$ cat src/rtl/seven_seg_scan_if.sv
// Display-side bundle for seven_seg_scan: BCD/decimal-point/enable in,
// active-low segment, decimal-point and anode drives out.
interface seven_seg_scan_if #(
  parameter int NUM_DIGITS = 4
);
  logic [4*NUM_DIGITS-1:0] bcd;
  logic [NUM_DIGITS-1:0]   dp_in;
  logic                    enable;
  logic [6:0]              seg;
  logic                    dp;
  logic [NUM_DIGITS-1:0]   an;

  modport master (output bcd, dp_in, enable, input seg, dp, an);
  modport slave  (input bcd, dp_in, enable, output seg, dp, an);
endinterface

$ cat src/rtl/seven_seg_scan.sv
// Time-multiplexed common-anode seven-segment driver with guard interval,
// leading-zero blanking and frame-synchronous input capture.
module seven_seg_scan #(
  parameter int NUM_DIGITS    = 4,
  parameter int REFRESH_DIV   = 100000,
  parameter int GUARD         = 16,
  parameter int BLANK_LEADING = 1
) (
  input logic              clk,
  input logic              rst,
  seven_seg_scan_if.slave  bus
);
  localparam int CW = (REFRESH_DIV > 2) ? $clog2(REFRESH_DIV) : 1;
  localparam int IW = (NUM_DIGITS > 1) ? $clog2(NUM_DIGITS) : 1;
  localparam logic [CW-1:0] DIV_LAST = CW'(REFRESH_DIV - 1);
  localparam logic [IW-1:0] IDX_LAST = IW'(NUM_DIGITS - 1);
  localparam logic [6:0]    SEG_OFF  = 7'b1111111;

  logic [CW-1:0]           div_cnt;
  logic [IW-1:0]           idx;
  logic [4*NUM_DIGITS-1:0] bcd_buf;
  logic [NUM_DIGITS-1:0]   dp_buf;
  logic                    load_pending;
  logic [6:0]              seg_q;
  logic                    dp_q;
  logic [NUM_DIGITS-1:0]   an_q;

  logic                    slot_end;
  logic                    frame_end;
  logic                    guard_on;
  logic [3:0]              cur_nib;
  logic                    cur_dp;
  logic                    cur_blank;
  logic [NUM_DIGITS-1:0]   lead_zero;
  logic [NUM_DIGITS-1:0]   sel;
  logic [6:0]              seg_nxt;
  logic                    dp_nxt;
  logic [NUM_DIGITS-1:0]   an_nxt;

  function automatic logic [6:0] decode(input logic [3:0] v);
    case (v)
      4'd0:    decode = 7'b1000000;
      4'd1:    decode = 7'b1111001;
      4'd2:    decode = 7'b0100100;
      4'd3:    decode = 7'b0110000;
      4'd4:    decode = 7'b0011001;
      4'd5:    decode = 7'b0010010;
      4'd6:    decode = 7'b0000010;
      4'd7:    decode = 7'b1111000;
      4'd8:    decode = 7'b0000000;
      4'd9:    decode = 7'b0010000;
      default: decode = SEG_OFF;
    endcase
  endfunction

  assign slot_end  = (div_cnt == DIV_LAST);
  assign frame_end = slot_end && (idx == IDX_LAST);

  generate
    if (GUARD == 0) begin : g_no_guard
      assign guard_on = 1'b0;
    end else begin : g_guard
      assign guard_on = (div_cnt < CW'(GUARD));
    end
  endgenerate

  always_comb begin
    // NOTE: every combinational output gets a default first so no path can infer a latch.
    logic run;
    run       = 1'b1;
    lead_zero = '0;
    sel       = '0;
    cur_nib   = 4'd0;
    cur_dp    = 1'b0;
    cur_blank = 1'b0;
    // A digit is a leading zero when it and everything above it is 0 with no dp.
    for (int d = NUM_DIGITS - 1; d >= 0; d--) begin
      run          = run && (bcd_buf[4*d +: 4] == 4'd0) && !dp_buf[d];
      lead_zero[d] = run;
    end
    for (int d = 0; d < NUM_DIGITS; d++) begin
      if (idx == IW'(d)) begin
        sel[d]    = 1'b1;
        cur_nib   = bcd_buf[4*d +: 4];
        cur_dp    = dp_buf[d];
        cur_blank = (BLANK_LEADING != 0) && (d != 0) && lead_zero[d];
      end
    end

    seg_nxt = SEG_OFF;
    dp_nxt  = 1'b1;
    an_nxt  = '1;
    if (bus.enable) begin
      if (!cur_blank) begin
        seg_nxt = decode(cur_nib);
        dp_nxt  = ~cur_dp;
      end
      if (!guard_on) an_nxt = ~sel;
    end
  end

  // NOTE: asynchronous reset is in the sensitivity list so outputs go dark without a clock.
  always_ff @(posedge clk or posedge rst) begin
    if (rst) begin
      div_cnt      <= '0;
      idx          <= '0;
      bcd_buf      <= '0;
      dp_buf       <= '0;
      load_pending <= 1'b1;
      seg_q        <= SEG_OFF;
      dp_q         <= 1'b1;
      an_q         <= '1;
    end else begin
      // NOTE: non-blocking assignments so every register samples pre-edge state.
      div_cnt <= slot_end ? '0 : div_cnt + 1'b1;
      if (slot_end) idx <= (idx == IDX_LAST) ? '0 : idx + 1'b1;
      if (load_pending || frame_end) begin
        bcd_buf      <= bus.bcd;
        dp_buf       <= bus.dp_in;
        load_pending <= 1'b0;
      end
      seg_q <= seg_nxt;
      dp_q  <= dp_nxt;
      an_q  <= an_nxt;
    end
  end

  assign bus.seg = seg_q;
  assign bus.dp  = dp_q;
  assign bus.an  = an_q;
endmodule

$ cat src/flat_wrapper.sv
// flat-port wrapper written by rule: the top's interface ports become plain ports
module seven_seg_scan_flat 
#(
  parameter int NUM_DIGITS    = 4,
  parameter int REFRESH_DIV   = 100000,
  parameter int GUARD         = 16,
  parameter int BLANK_LEADING = 1
)
  (clk, rst, bus_bcd, bus_dp_in, bus_enable, bus_seg, bus_dp, bus_an);
  seven_seg_scan_if #(.NUM_DIGITS(NUM_DIGITS)) bus_i ();
  input logic clk;
  input logic rst;
  input wire logic [$bits(bus_i.bcd)-1:0] bus_bcd;
  input wire logic [$bits(bus_i.dp_in)-1:0] bus_dp_in;
  input wire logic [$bits(bus_i.enable)-1:0] bus_enable;
  output wire logic [$bits(bus_i.seg)-1:0] bus_seg;
  output wire logic [$bits(bus_i.dp)-1:0] bus_dp;
  output wire logic [$bits(bus_i.an)-1:0] bus_an;
  assign bus_i.bcd = bus_bcd;
  assign bus_i.dp_in = bus_dp_in;
  assign bus_i.enable = bus_enable;
  assign bus_seg = bus_i.seg;
  assign bus_dp = bus_i.dp;
  assign bus_an = bus_i.an;
  seven_seg_scan #(.NUM_DIGITS(NUM_DIGITS), .REFRESH_DIV(REFRESH_DIV), .GUARD(GUARD), .BLANK_LEADING(BLANK_LEADING)) u_core (.clk(clk), .rst(rst), .bus(bus_i));
endmodule
$ cat config.mk
export PLATFORM = asap7
export DESIGN_NAME = seven_seg_scan_flat
export DESIGN_NICKNAME = d
export VERILOG_FILES = /design/src/rtl/seven_seg_scan_if.sv /design/src/rtl/seven_seg_scan.sv /design/src/flat_wrapper.sv
export SDC_FILE = /design/constraint.sdc
export NUM_CORES = 1
export LEC_CHECK = 0
export BUFFER_PORTS_ARGS = -buffer_cell BUFx2_ASAP7_75t_R
export CORE_ASPECT_RATIO = 0.5
export CORE_MARGIN = 1.5
export CORE_UTILIZATION = 35
export CORNER = TC
export DETAILED_ROUTE_END_ITERATION = 10
export GPL_TIMING_DRIVEN = 0
export PLACE_DENSITY = 0.62
export RECOVER_POWER = 100
export SETUP_SLACK_MARGIN = 50.0
export SKIP_CTS_REPAIR_TIMING = 1
export SLEW_MARGIN = 10
export SYNTH_ARGS = -nofsm -noshare
export SYNTH_HDL_FRONTEND = slang
export SYNTH_SLANG_ARGS = --single-unit
$ cat constraint.sdc
# times in ps, capacitances in fF
create_clock -name clk -period 320 [get_ports clk]
set_input_delay 80 -clock clk [delete_from_list [all_inputs] [get_ports clk]]
set_output_delay 80 -clock clk [all_outputs]
set_load 2 [all_outputs]
==> qor.yml, run 1 <==
cells_and_area:
  fill_cells: 547
  multi_input_area_um2: 17.0
  n_antenna_cell: 0
  nNetsFinal: 405
  design_area_um2: 50.5
  regArea_um2: 19.7
  areaGrowthSynthToFinish_pct: 31.1
  drive_above_1_share_pct: 44.6
floorplan:
  dieWidth_um: 17.8
  die_area_um2: 186
  die_h_um: 10.4
  row_count: 27
  ios: 35
  core_um2: 108
  start_util_pct: 35.7
power:
  power_w: 0.000346
  peakVddDrop_mv: 2.08
  leakage_nw: 41.1
  p_per_area_nw_per_um2: 6860
route:
  wl_m3_um: 376
  firstDrtPassIters: 3
  drtIter0Drc: 47
  via_per_inst: 6.19
  wl_m4_um: 39
  wl_per_cell_um: 1.67
  ant_nets: 0
  drc: 0
  finalWirelength_um: 731
  via_count: 2705
  wl_m2_um: 278
sta:
  fin_ws_ps: 15.7
  finClkSkew_ps: 4.13
  slew_headroom_pct: 19.4
  max_freq_mhz: 3290
  fin_crit_ps: 304
  final_max_slew_viol_count: 0
  period_share_pct: 95.1
  finalSetupViolations: 0
  tightest_slew_ps: 258
  rsz0062_at_grt: "yes"
  finalHoldViolations: 0
critical_path:
  arrival_ps: 348
  path_class: "register to register"
  end_kind: "register"
  startpoint_type: "register"
  worst-path-max-fanout: 7
  rr_worst_depth: 6
  required_ps: 363
logic_synthesis:
  synthFlopType: "DFFASRHQNx1"
  synth-async-reset-ratio_pct: 100
  ys_seq_area_share_pct: 51.2
  syn-cell-area_um2: 38.5
  ys_seq_elements: 52
  yosys_warnings: 1
  synth_area_leaders: "DFFASRHQNx1 51%, NAND2x1 6.8%, OA21x2 6.1%"
  synth_top_cell_area_share_pct: 51.2
  synth_area_leader_cell: "DFFASRHQNx1"
  synth_cell_types: 30
  avgSynthCellArea_um2: 0.155
  syn_inst: 249
place:
  hpwl_um: 506
  dp_slack_ps: 1.62
  port_buffers: 34
  post_dp_cell_area_um2: 45.2
  gp_congestion: 0.527
cts:
  htreeDepth: 2
  cts_tree: "done"
  root_buffer: "BUFx4"
  clkLatencyLatePin_ps: 59
  cts_buffer_depth: 2
  clkSlewWorstSetupHoldPaths_ps: 29
  cts.sink_count: 52
  cts_buffers: 5
worst_hold_path:
  min_path_type: "input pin to register"
  holdPathStages: 2
grt:
  grt_max_degree: 53
  grt_overflow: 0
  grt_pass1_vias: 2376
  grt_use_total_pct: 4.51
  grt_pass1_wl_um: 1120
job:
  drv_cap: 0
run_status:
  outcome: "finished clean"
## cell usage in the layout (no fill, tap or decap), types with 2 or more instances in the layout
cell,netlist,final
NAND2x2,0,8
BUFx4f,0,3
TIEHIx1,1,52
BUFx4,0,5
AND2x2,6,6
OR5x1,2,2
XOR2x2,9,9
OA21x2,23,23
OA211x2,10,10
BUFx2,10,48
OAI21x1,8,8
BUFx6f,2,8
OR4x1,5,4
INVx1,27,25
AND3x1,6,6
AOI21x1,2,2
OAI22x1,2,2
AND4x1,3,3
XNOR2x2,3,3
OR2x2,7,7
NOR2x1,5,3
OR3x1,14,14
AO21x1,11,11
AO211x2,2,2
NAND2x1,30,22
AND5x1,2,2
BUFx8,0,2
DFFASRHQNx1,52,52
BUFx3,1,28
NOR2x2,0,2
NAND3x1,2,2
INVx2,0,2
## power breakdown
part / switching (W) / total (W) / internal, W
clock network: 0.0000597 / 0.000110 / 0.0000506
registers: 0.00000934 / 0.000167 / 0.000158
logic: 0.0000343 / 0.0000691 / 0.0000348
## stage by stage
| step | hold slack (ps) | setup TNS [ps] | utilization, % | instances |
|---|---|---|---|---|
| finish | 38.4 | 0 | 46.8 | 437 |
| global route | 34.8 | 0 | 46.8 | 437 |
| CTS | 38.5 | -4.12 | 42.8 | 396 |
| detailed placement | 58.1 | 0 | 41.9 | 388 |
| global placement | 57.0 | 0 | 41.9 | 388 |
| floorplan | 55.2 | 0 | - | 300 |
## cell usage after synthesis, types with 6 or more instances
cell type     n
OR3x1        14
DFFASRHQNx1  52
BUFx2        10
XOR2x2        9
AND2x2        6
OR2x2         7
OA211x2      10
NAND2x1      30
AND3x1        6
OAI21x1       8
AO21x1       11
OA21x2       23
INVx1        27
## final timing paths
path	start	end	slack [ps]
max in group asynchronous	rst	u_core.bus.an[1]	135
min in group asynchronous	rst	u_core.bcd_buf[1]	74
worst max-delay path	u_core.div_cnt[0]	u_core.div_cnt[16]	16
worst min register to register	u_core.div_cnt[0]	u_core.div_cnt[0]	57
worst max register to register	u_core.div_cnt[0]	u_core.div_cnt[16]	16
worst min-delay path	bus_dp_in[3]	u_core.dp_buf[3]	38
## state kept, by name (all words and copies together), names as in the netlist
name	flops
u_core.bus.an	4
u_core.bus.dp	1
u_core.bcd_buf	16
u_core.idx	2
u_core.div_cnt	17
u_core.bus.seg	7
u_core.dp_buf	4
u_core.load_pending	1
## logic make-up (layout without fill, tap and decap cells)
| group | after synthesis | in the layout | synth area share (%) |
|---|---|---|---|
| DFF | 52 | 52 | 51.2 |
| other | 2 | 53 | 0.227 |
| xor gates and xnor gates | 12 | 12 | 5.00 |
| and+or+nand+nor | 83 | 83 | 20.0 |
| AOI/OAI and AO/OA | 60 | 60 | 17.6 |
| buffers and inverters | 40 | 123 | 5.95 |
## cell type report
| cell class | instances | share of cell area [%] |
|---|---|---|
| clock inverter | 1 | 0.144 |
| buffer | 13 | 3.09 |
| sequential | 52 | 39.1 |
| inverter | 27 | 2.40 |
| clock buffer | 7 | 1.70 |
| multi-input combinational | 155 | 33.7 |
| tie | 53 | 4.59 |
| timing repair buffer | 75 | 12.2 |
| tap | 54 | 3.12 |
## per-layer routing
metal / vias up / share of wire (%) / GRT usage [%]
M7: - / 0 / 0
M6: 0 / 0 / 0
M5: 0 / 4.9 / 1.92
M4: 33 / 5.3 / 1.33
M3: 109 / 51 / 8.77
M2: 1519 / 38 / 10.0
M1: 1044 / - / -
## worst max-delay path, cell delays in order, from the launching register on
cell         delay, ps
DFFASRHQNx1         77
OR5x1               52
BUFx6f              23
OR4x1               44
OR4x1               38
XOR2x2              35
AND2x4              18
Note: power is estimated with default switching activity, not from simulation.
==> run 2: changes to the inputs <==
PLACE_DENSITY = 0.56   (was 0.62)
==> run 2 against run 1 <==
  * Combinational power is essentially flat
  * First-iteration DRC count grew 30%
  * Power shrank 0.56%
  * Highest routed layer unchanged
  * Core utilization shrank 0.87 points
  * Via count shrank 2.9%
  * Maximum frequency shrank 2.2%
  * Clock skew grew 0.65 ps
  * Clock-buffer cell count shrank 1
  * Hold slack lost 0.43 ps
  * Critical endpoint is now u_core.bcd_buf[9]
  * Final area shrank 1.8%
  * Sequential cell count is the same
==> qor.yml, run 2 (same netlist as run 1, synthesis figures left out) <==
run_status:
  outcome: "finished clean"
floorplan:
  core_um2: 108  # unchanged
  dieWidth_um: 17.8  # unchanged
  die_area_um2: 186  # unchanged
  row_count: 27  # unchanged
  ios: 35  # unchanged
  die_h_um: 10.4  # unchanged
  start_util_pct: 35.7  # unchanged
power:
  leakage_nw: 38.7  # -5.7%
  p_per_area_nw_per_um2: 6950  # +1.3%
  peakVddDrop_mv: 1.84  # -12%
  power_w: 0.000344  # -0.56%
cells_and_area:
  multi_input_area_um2: 17.1  # +0.52%
  largest_reg_flops: 17  # unchanged
  regArea_um2: 19.7  # unchanged
  utilization_pct: 45.9  # -0.87 points
  fill_cells: 560  # +2.4%
  n_antenna_cell: 0  # unchanged
  areaGrowthSynthToFinish_pct: 28.7
  layout_common_cells: "52 x DFFASRHQNx1, 52 x TIEHIx1, 48 x BUFx2"
  design_area_um2: 49.5  # -1.8%
  nNetsFinal: 395  # -2.5%
  drive_above_1_share_pct: 43.2  # -1.5 points
  largest-register: "u_core.div_cnt"
route:
  firstDrtPassIters: 4  # +1
  drtIter0Drc: 61  # +30%
  wl_m4_um: 39  # unchanged
  wl_m3_um: 343  # -8.8%
  drc: 0  # unchanged
  via_count: 2627  # -2.9%
  wl_per_cell_um: 1.67  # -0.18%
  wl_m2_um: 295  # +6.1%
  top_layer: "M5"
  finalWirelength_um: 713  # -2.5%
  via_per_inst: 6.15  # -0.61%
  ant_nets: 0  # unchanged
cts:
  clkSlewWorstSetupHoldPaths_ps: 30  # +2 ps
  cts.sink_count: 52  # unchanged
  cts_tree: "done"
  clkLatencyLatePin_ps: 60  # about the same
  htreeDepth: 2  # unchanged
  root_buffer: "BUFx4"
  cts_buffer_depth: 2  # unchanged
  cts_buffers: 5  # unchanged
critical_path:
  startpoint_type: "register"
  cp_cell_sequence: "OR5x1, BUFx6f, BUFx2, BUFx2, OA31x2, BUFx4f, NAND2x2, OA21x2"
  crit_buf_inv: 4  # +3
  crit_path_top_delay_cell: "DFFASRHQNx1"
  worst-path-max-fanout: 6  # -1
  arrival_ps: 355  # +7 ps
  path_class: "register to register"
  end_kind: "register"
  critPathMaxStageDelay_ps: 73  # -4 ps
  crit_family: "buffers and inverters"
  cp_common_cell: "BUFx2"
  required_ps: 363  # about the same
place:
  post_dp_cell_area_um2: 45.2  # unchanged
  gp_congestion: 0.527  # about the same
  port_buffers: 34  # unchanged
  hpwl_um: 516  # +2.0%
sta:
  tightest_slew_ps: 264  # +6.13 ps
  period_share_pct: 97.3  # +2.2 points
  finalHoldViolations: 0  # unchanged
  finClkSkew_ps: 4.77  # +0.647 ps
  slew_headroom_pct: 17.5  # -1.9 points
  fin_crit_ps: 311  # +6.97 ps
  tns_ps: 0  # unchanged
  max_freq_mhz: 3210  # -2.2%
  final_max_slew_viol_count: 0  # unchanged
  whs_ps: 37.9  # -0.425 ps
  finalSetupViolations: 0  # unchanged
  rsz0062_at_grt: "yes"
worst_hold_path:
  min_path_type: "input pin to register"
grt:
  grt_pass1_wl_um: 1120  # +0.18%
  grt_max_degree: 53  # unchanged
  grt_use_total_pct: 4.56  # +0.048 points
  grt_overflow: 0  # unchanged
  grt_pass1_vias: 2393  # +0.72%
job:
  drv_cap: 0  # unchanged
## run 2: cell types whose count changed in the layout (fill, tap and decap cells not counted), sizes merged
| cell | change |
|---|---|
| INV | +1 |
| BUF | -11 |
## run 2: metal layers
layer,vias to the layer above,GRT usage (%)
M1,1024,-
M2,1469,10.2
M3,104,8.78
M4,30,1.39
M5,0,1.90
M6,0,0
M7,-,0
## run 2: power by group
group / internal, W / total [W] / switching, W
sequential: 0.000157 / 0.000167 / 0.00000958
clock: 0.0000444 / 0.000108 / 0.0000635
combinational: 0.0000353 / 0.0000694 / 0.0000341
total: 0.000237 / 0.000344 / 0.000107
## run 2: worst register-to-register path, stage by stage, from the launching register on
cell and delay, ps:
DFFASRHQNx1 73, OR5x1 53, BUFx6f 22, BUFx2 20, BUFx2 21, OA31x2 36
BUFx4f 34, NAND2x2 13, OA21x2 23
## run 2: metrics by stage
stage / instances / setup slack [ps]
after global routing: 427 / 1.54
final: 427 / 8.71
after detailed placement: 388 / 3.36
after floorplan: 300 / 14.6
after CTS: 396 / -3.71
after global placement: 388 / 3.50
## run 2: area by class of cell
| type | count | share of cell area, % |
|---|---|---|
| Sequential cell | 52 | 39.8 |
| Inverter | 27 | 2.44 |
| Tap cell | 54 | 3.18 |
| Clock buffer | 6 | 1.44 |
| Tie cell | 53 | 4.68 |
| Timing Repair Buffer | 65 | 10.7 |
| Clock inverter | 2 | 0.324 |
| Multi-Input combinational cell | 155 | 34.5 |
| Buffer | 13 | 2.94 |
## run 2: final timing paths
kind                                    from  cells past startpoint            endpoint  slack (ps)
min in group asynchronous                rst                      2   u_core.div_cnt[9]          70
max in group asynchronous                rst                      2   u_core.bus.seg[5]         131
setup / recovery           u_core.div_cnt[1]                      8   u_core.bcd_buf[9]           9
setup reg to reg           u_core.div_cnt[1]                      8   u_core.bcd_buf[9]           9
hold / removal                   bus_bcd[12]                      2  u_core.bcd_buf[12]          38
hold reg to reg             u_core.dp_buf[0]                      2    u_core.dp_buf[0]          70
==> run 3: changes to the inputs <==
ABC_AREA = 1   (was default)
BUFFER_PORTS_ARGS = default   (was -buffer_cell BUFx2_ASAP7_75t_R)
DONT_BUFFER_PORTS = 1   (was default)
PLACE_DENSITY = 0.53   (was 0.56)
==> run 3 against run 2 <==
  * Critical path depth increased by 1
  * Power decreased by 8.4%
  * Final cell count increased by 3.5%
  * Register-to-register slack improved by 19 ps
  * Sequential power decreased by 4%
  * Synthesized area increased by 15%
  * Largest power group unchanged
  * Combinational power decreased by 27%
  * Via count increased by 3.4%
==> qor.yml, run 3 <==
critical_path:
  path_class: "register to register"
  r2r-start: "u_core.idx[0]"
  critPathLaunch: "u_core.idx[0]"
  worst-path-max-fanout: 8  # +2
  crit_path_top_delay_cell: "DFFASRHQNx1"
  cp_cell_sequence: "BUFx12, NOR2x1, BUFx12f, AND2x4, AOI21x1, BUFx2, AND2x2, AO21x1, NAND2x1"
  r2r-end: "u_core.bus.seg[4]"
  rr_worst_depth: 9  # +1
  required_ps: 365  # about the same
  end_kind: "register"
  critPathMaxStageDelay_ps: 64  # -9 ps
  r2r_slack_ps: 27  # +19 ps
  arrival_ps: 337  # -17 ps
  startpoint_type: "register"
sta:
  finalHoldViolations: 0  # unchanged
  tightest_slew_ps: 250  # -13.5 ps
  period_share_pct: 91.5  # -5.8 points
  finalSetupViolations: 0  # unchanged
  fin_crit_ps: 293  # -18.5 ps
  rsz0062_at_grt: "yes"
  slew_headroom_pct: 21.7  # +4.2 points
  max_freq_mhz: 3420  # +6.3%
  final_max_slew_viol_count: 0  # unchanged
  whs_ps: 12.8  # -25.1 ps
  tns_ps: 0  # unchanged
  finClkSkew_ps: 4.00  # -0.776 ps
logic_synthesis:
  ys_seq_elements: 52  # unchanged
  synth_area_leaders: "DFFASRHQNx1 45%, OAI21x1 14%, NAND2x1 6.5%"
  syn_inst: 307  # +23%
  synth-async-reset-ratio_pct: 100  # unchanged
  synth_top_cell_area_share_pct: 44.7  # -6.6 points
  synth_xor_xnor_area_share_pct: 3.27  # -1.7 points
  avgSynthCellArea_um2: 0.144  # -7.0%
  synth.most_common_cell: "OAI21x1"
  synth_compound_area_share_pct: 20.8  # +3.2 points
  synthAdderAreaFrac_pct: 0  # unchanged
  syn-cell-area_um2: 44.1  # +15%
  yosys.area_share.simple_pct: 23.1  # +3.1 points
  synth_cell_types: 31  # +3.3%
  yosys_warnings: 1  # unchanged
  synth_common_cells: "54 x OAI21x1, 52 x DFFASRHQNx1, 48 x INVx1, 33 x NAND2x1, 26 x NOR2x1"
  synth_comb_area_leader: "simple AND/OR/NAND/NOR gates"
  synth_area_leader_cell: "DFFASRHQNx1"
  ys_seq_area_share_pct: 44.7  # -6.6 points
  synthFlopType: "DFFASRHQNx1"
cts:
  clkSlewWorstSetupHoldPaths_ps: 27  # -3 ps
  htreeDepth: 2  # unchanged
  clkLatencyLatePin_ps: 59  # about the same
  cts.sink_count: 52  # unchanged
  cts_buffer_depth: 2  # unchanged
  cts_tree: "done"
  root_buffer: "BUFx4"
  cts_buffers: 5  # unchanged
place:
  hpwl_um: 613  # +19%
  port_buffers: 0  # -100%
  gp_congestion: 0.547  # +3.7%
worst_hold_path:
  min_from: "bus_bcd[12]"
  holdPathStages: 2  # unchanged
  min_to: "u_core.bcd_buf[12]"
  min_path_type: "input pin to register"
grt:
  grt_pass1_wl_um: 1270  # +13%
  grt_max_degree: 53  # unchanged
  grt_overflow: 0  # unchanged
  grt_pass1_vias: 2579  # +7.8%
  grt_use_total_pct: 4.72  # +0.16 points
route:
  ant_nets: 0  # unchanged
  wl_per_cell_um: 1.77  # +5.8%
  via_count: 2717  # +3.4%
  drtIter0Drc: 64  # +4.9%
  firstDrtPassIters: 2  # -2
  via_per_inst: 6.15  # about the same
  drc: 0  # unchanged
  finalWirelength_um: 781  # +9.5%
cells_and_area:
  fill_cells: 615  # +9.8%
  layout_common_cells: "54 x OAI21x1, 52 x DFFASRHQNx1, 52 x TIEHIx1"
  nNetsFinal: 408  # +3.3%
  final_common_cell: "OAI21x1"
  drive_above_1_share_pct: 20.5  # -23 points
  largest-register: "u_core.div_cnt"
  largest_reg_flops: 17  # unchanged
  areaGrowthSynthToFinish_pct: 15.1
  n_antenna_cell: 0  # unchanged
power:
  p_per_area_nw_per_um2: 6210  # -11%
  peakVddDrop_mv: 1.96  # +6.5%
  leakage_nw: 37.8  # -2.4%
job:
  drv_cap: 0  # unchanged
floorplan:
  die_h_um: 10.9  # +5.0%
  ios: 35  # unchanged
  die_area_um2: 206  # +11%
  dieWidth_um: 18.9  # +5.9%
  row_count: 28  # +3.7%
  start_util_pct: 36.9  # +1.2 points
  core_um2: 120  # +11%
run_status:
  outcome: "finished clean"
## run 3: cell types whose count changed after synthesis, moves of 5 or more
cell,previous run,this run
OR3x1,14,1
OR4x1,5,0
NOR3x1,0,5
AO21x1,11,5
NOR2x1,5,26
OR2x2,7,1
OAI21x1,8,54
OA211x2,10,0
INVx1,27,48
BUFx2,10,4
AND2x2,6,17
AOI21x1,2,15
OA21x2,23,4
## run 3: report_power, final
group	total (W)	switching (W)	internal (W)	leakage, nW
combinational	0.0000507	0.0000339	0.0000168	27.9
sequential	0.000161	0.00000908	0.000152	8.90
clock	0.000104	0.0000588	0.0000450	0.972
total	0.000315	0.000102	0.000214	37.8
## run 3: layer usage
layer	vias to the layer above	wire length, um	track usage (%)
M1	1069	-	-
M2	1523	316	10.1
M3	95	394	9.57
M4	30	37	1.54
M5	0	33	1.71
M6	0	0	0
M7	-	0	0
## run 3: worst max path at each step
stage | slack [ps] | endpoint | cells after the start
after floorplan | 49 | u_core.bus.seg[3] | 9
after global placement | 29 | u_core.dp_buf[3] | 9
after detailed placement | 24 | u_core.bcd_buf[0] | 9
after CTS | 25 | u_core.bcd_buf[11] | 9
after global routing | 19 | u_core.bus.seg[4] | 9
final | 27 | u_core.bus.seg[4] | 9
## run 3: metrics by stage
stage	setup slack, ps	area [um2]	power (W)	std cells	utilization [%]
final	27.2	50.8	0.000315	442	42.5
after global placement	29.0	48.1	0.000214	414	40.2
after CTS	25.4	48.9	0.000317	422	40.9
after global routing	19.0	50.8	0.000328	442	42.5
after detailed placement	24.4	48.1	0.000215	414	40.2
after floorplan	49.2	46.5	0.000209	358	-
## run 3: layout make-up
| cell class | instances | area (um2) | area share [%] |
|---|---|---|---|
| Timing Repair Buffer | 20 | 1.78 | 3.50 |
| Clock buffer | 8 | 0.831 | 1.64 |
| Buffer | 9 | 1.22 | 2.41 |
| Tie cell | 53 | 2.32 | 4.56 |
| Sequential cell | 52 | 19.7 | 38.8 |
| Multi-Input combinational cell | 193 | 21.0 | 41.3 |
| Inverter | 51 | 2.30 | 4.54 |
| Tap cell | 56 | 1.63 | 3.21 |
## run 3: worst max-delay path, delay by kind of cell (launching register included)
| family | cells | cell delay, ps |
|---|---|---|
| and+or+nand+nor | 4 | 78 |
| DFF | 1 | 64 |
| AOI/OAI and AO/OA | 2 | 45 |
| buffers and inverters | 3 | 90 |
## run 3: kinds of logic after synthesis
group,after synthesis
buffers and inverters,60
other,2
DFF,52
AOI/OAI and AO/OA,80
xor gates and xnor gates,9
and+or+nand+nor,104
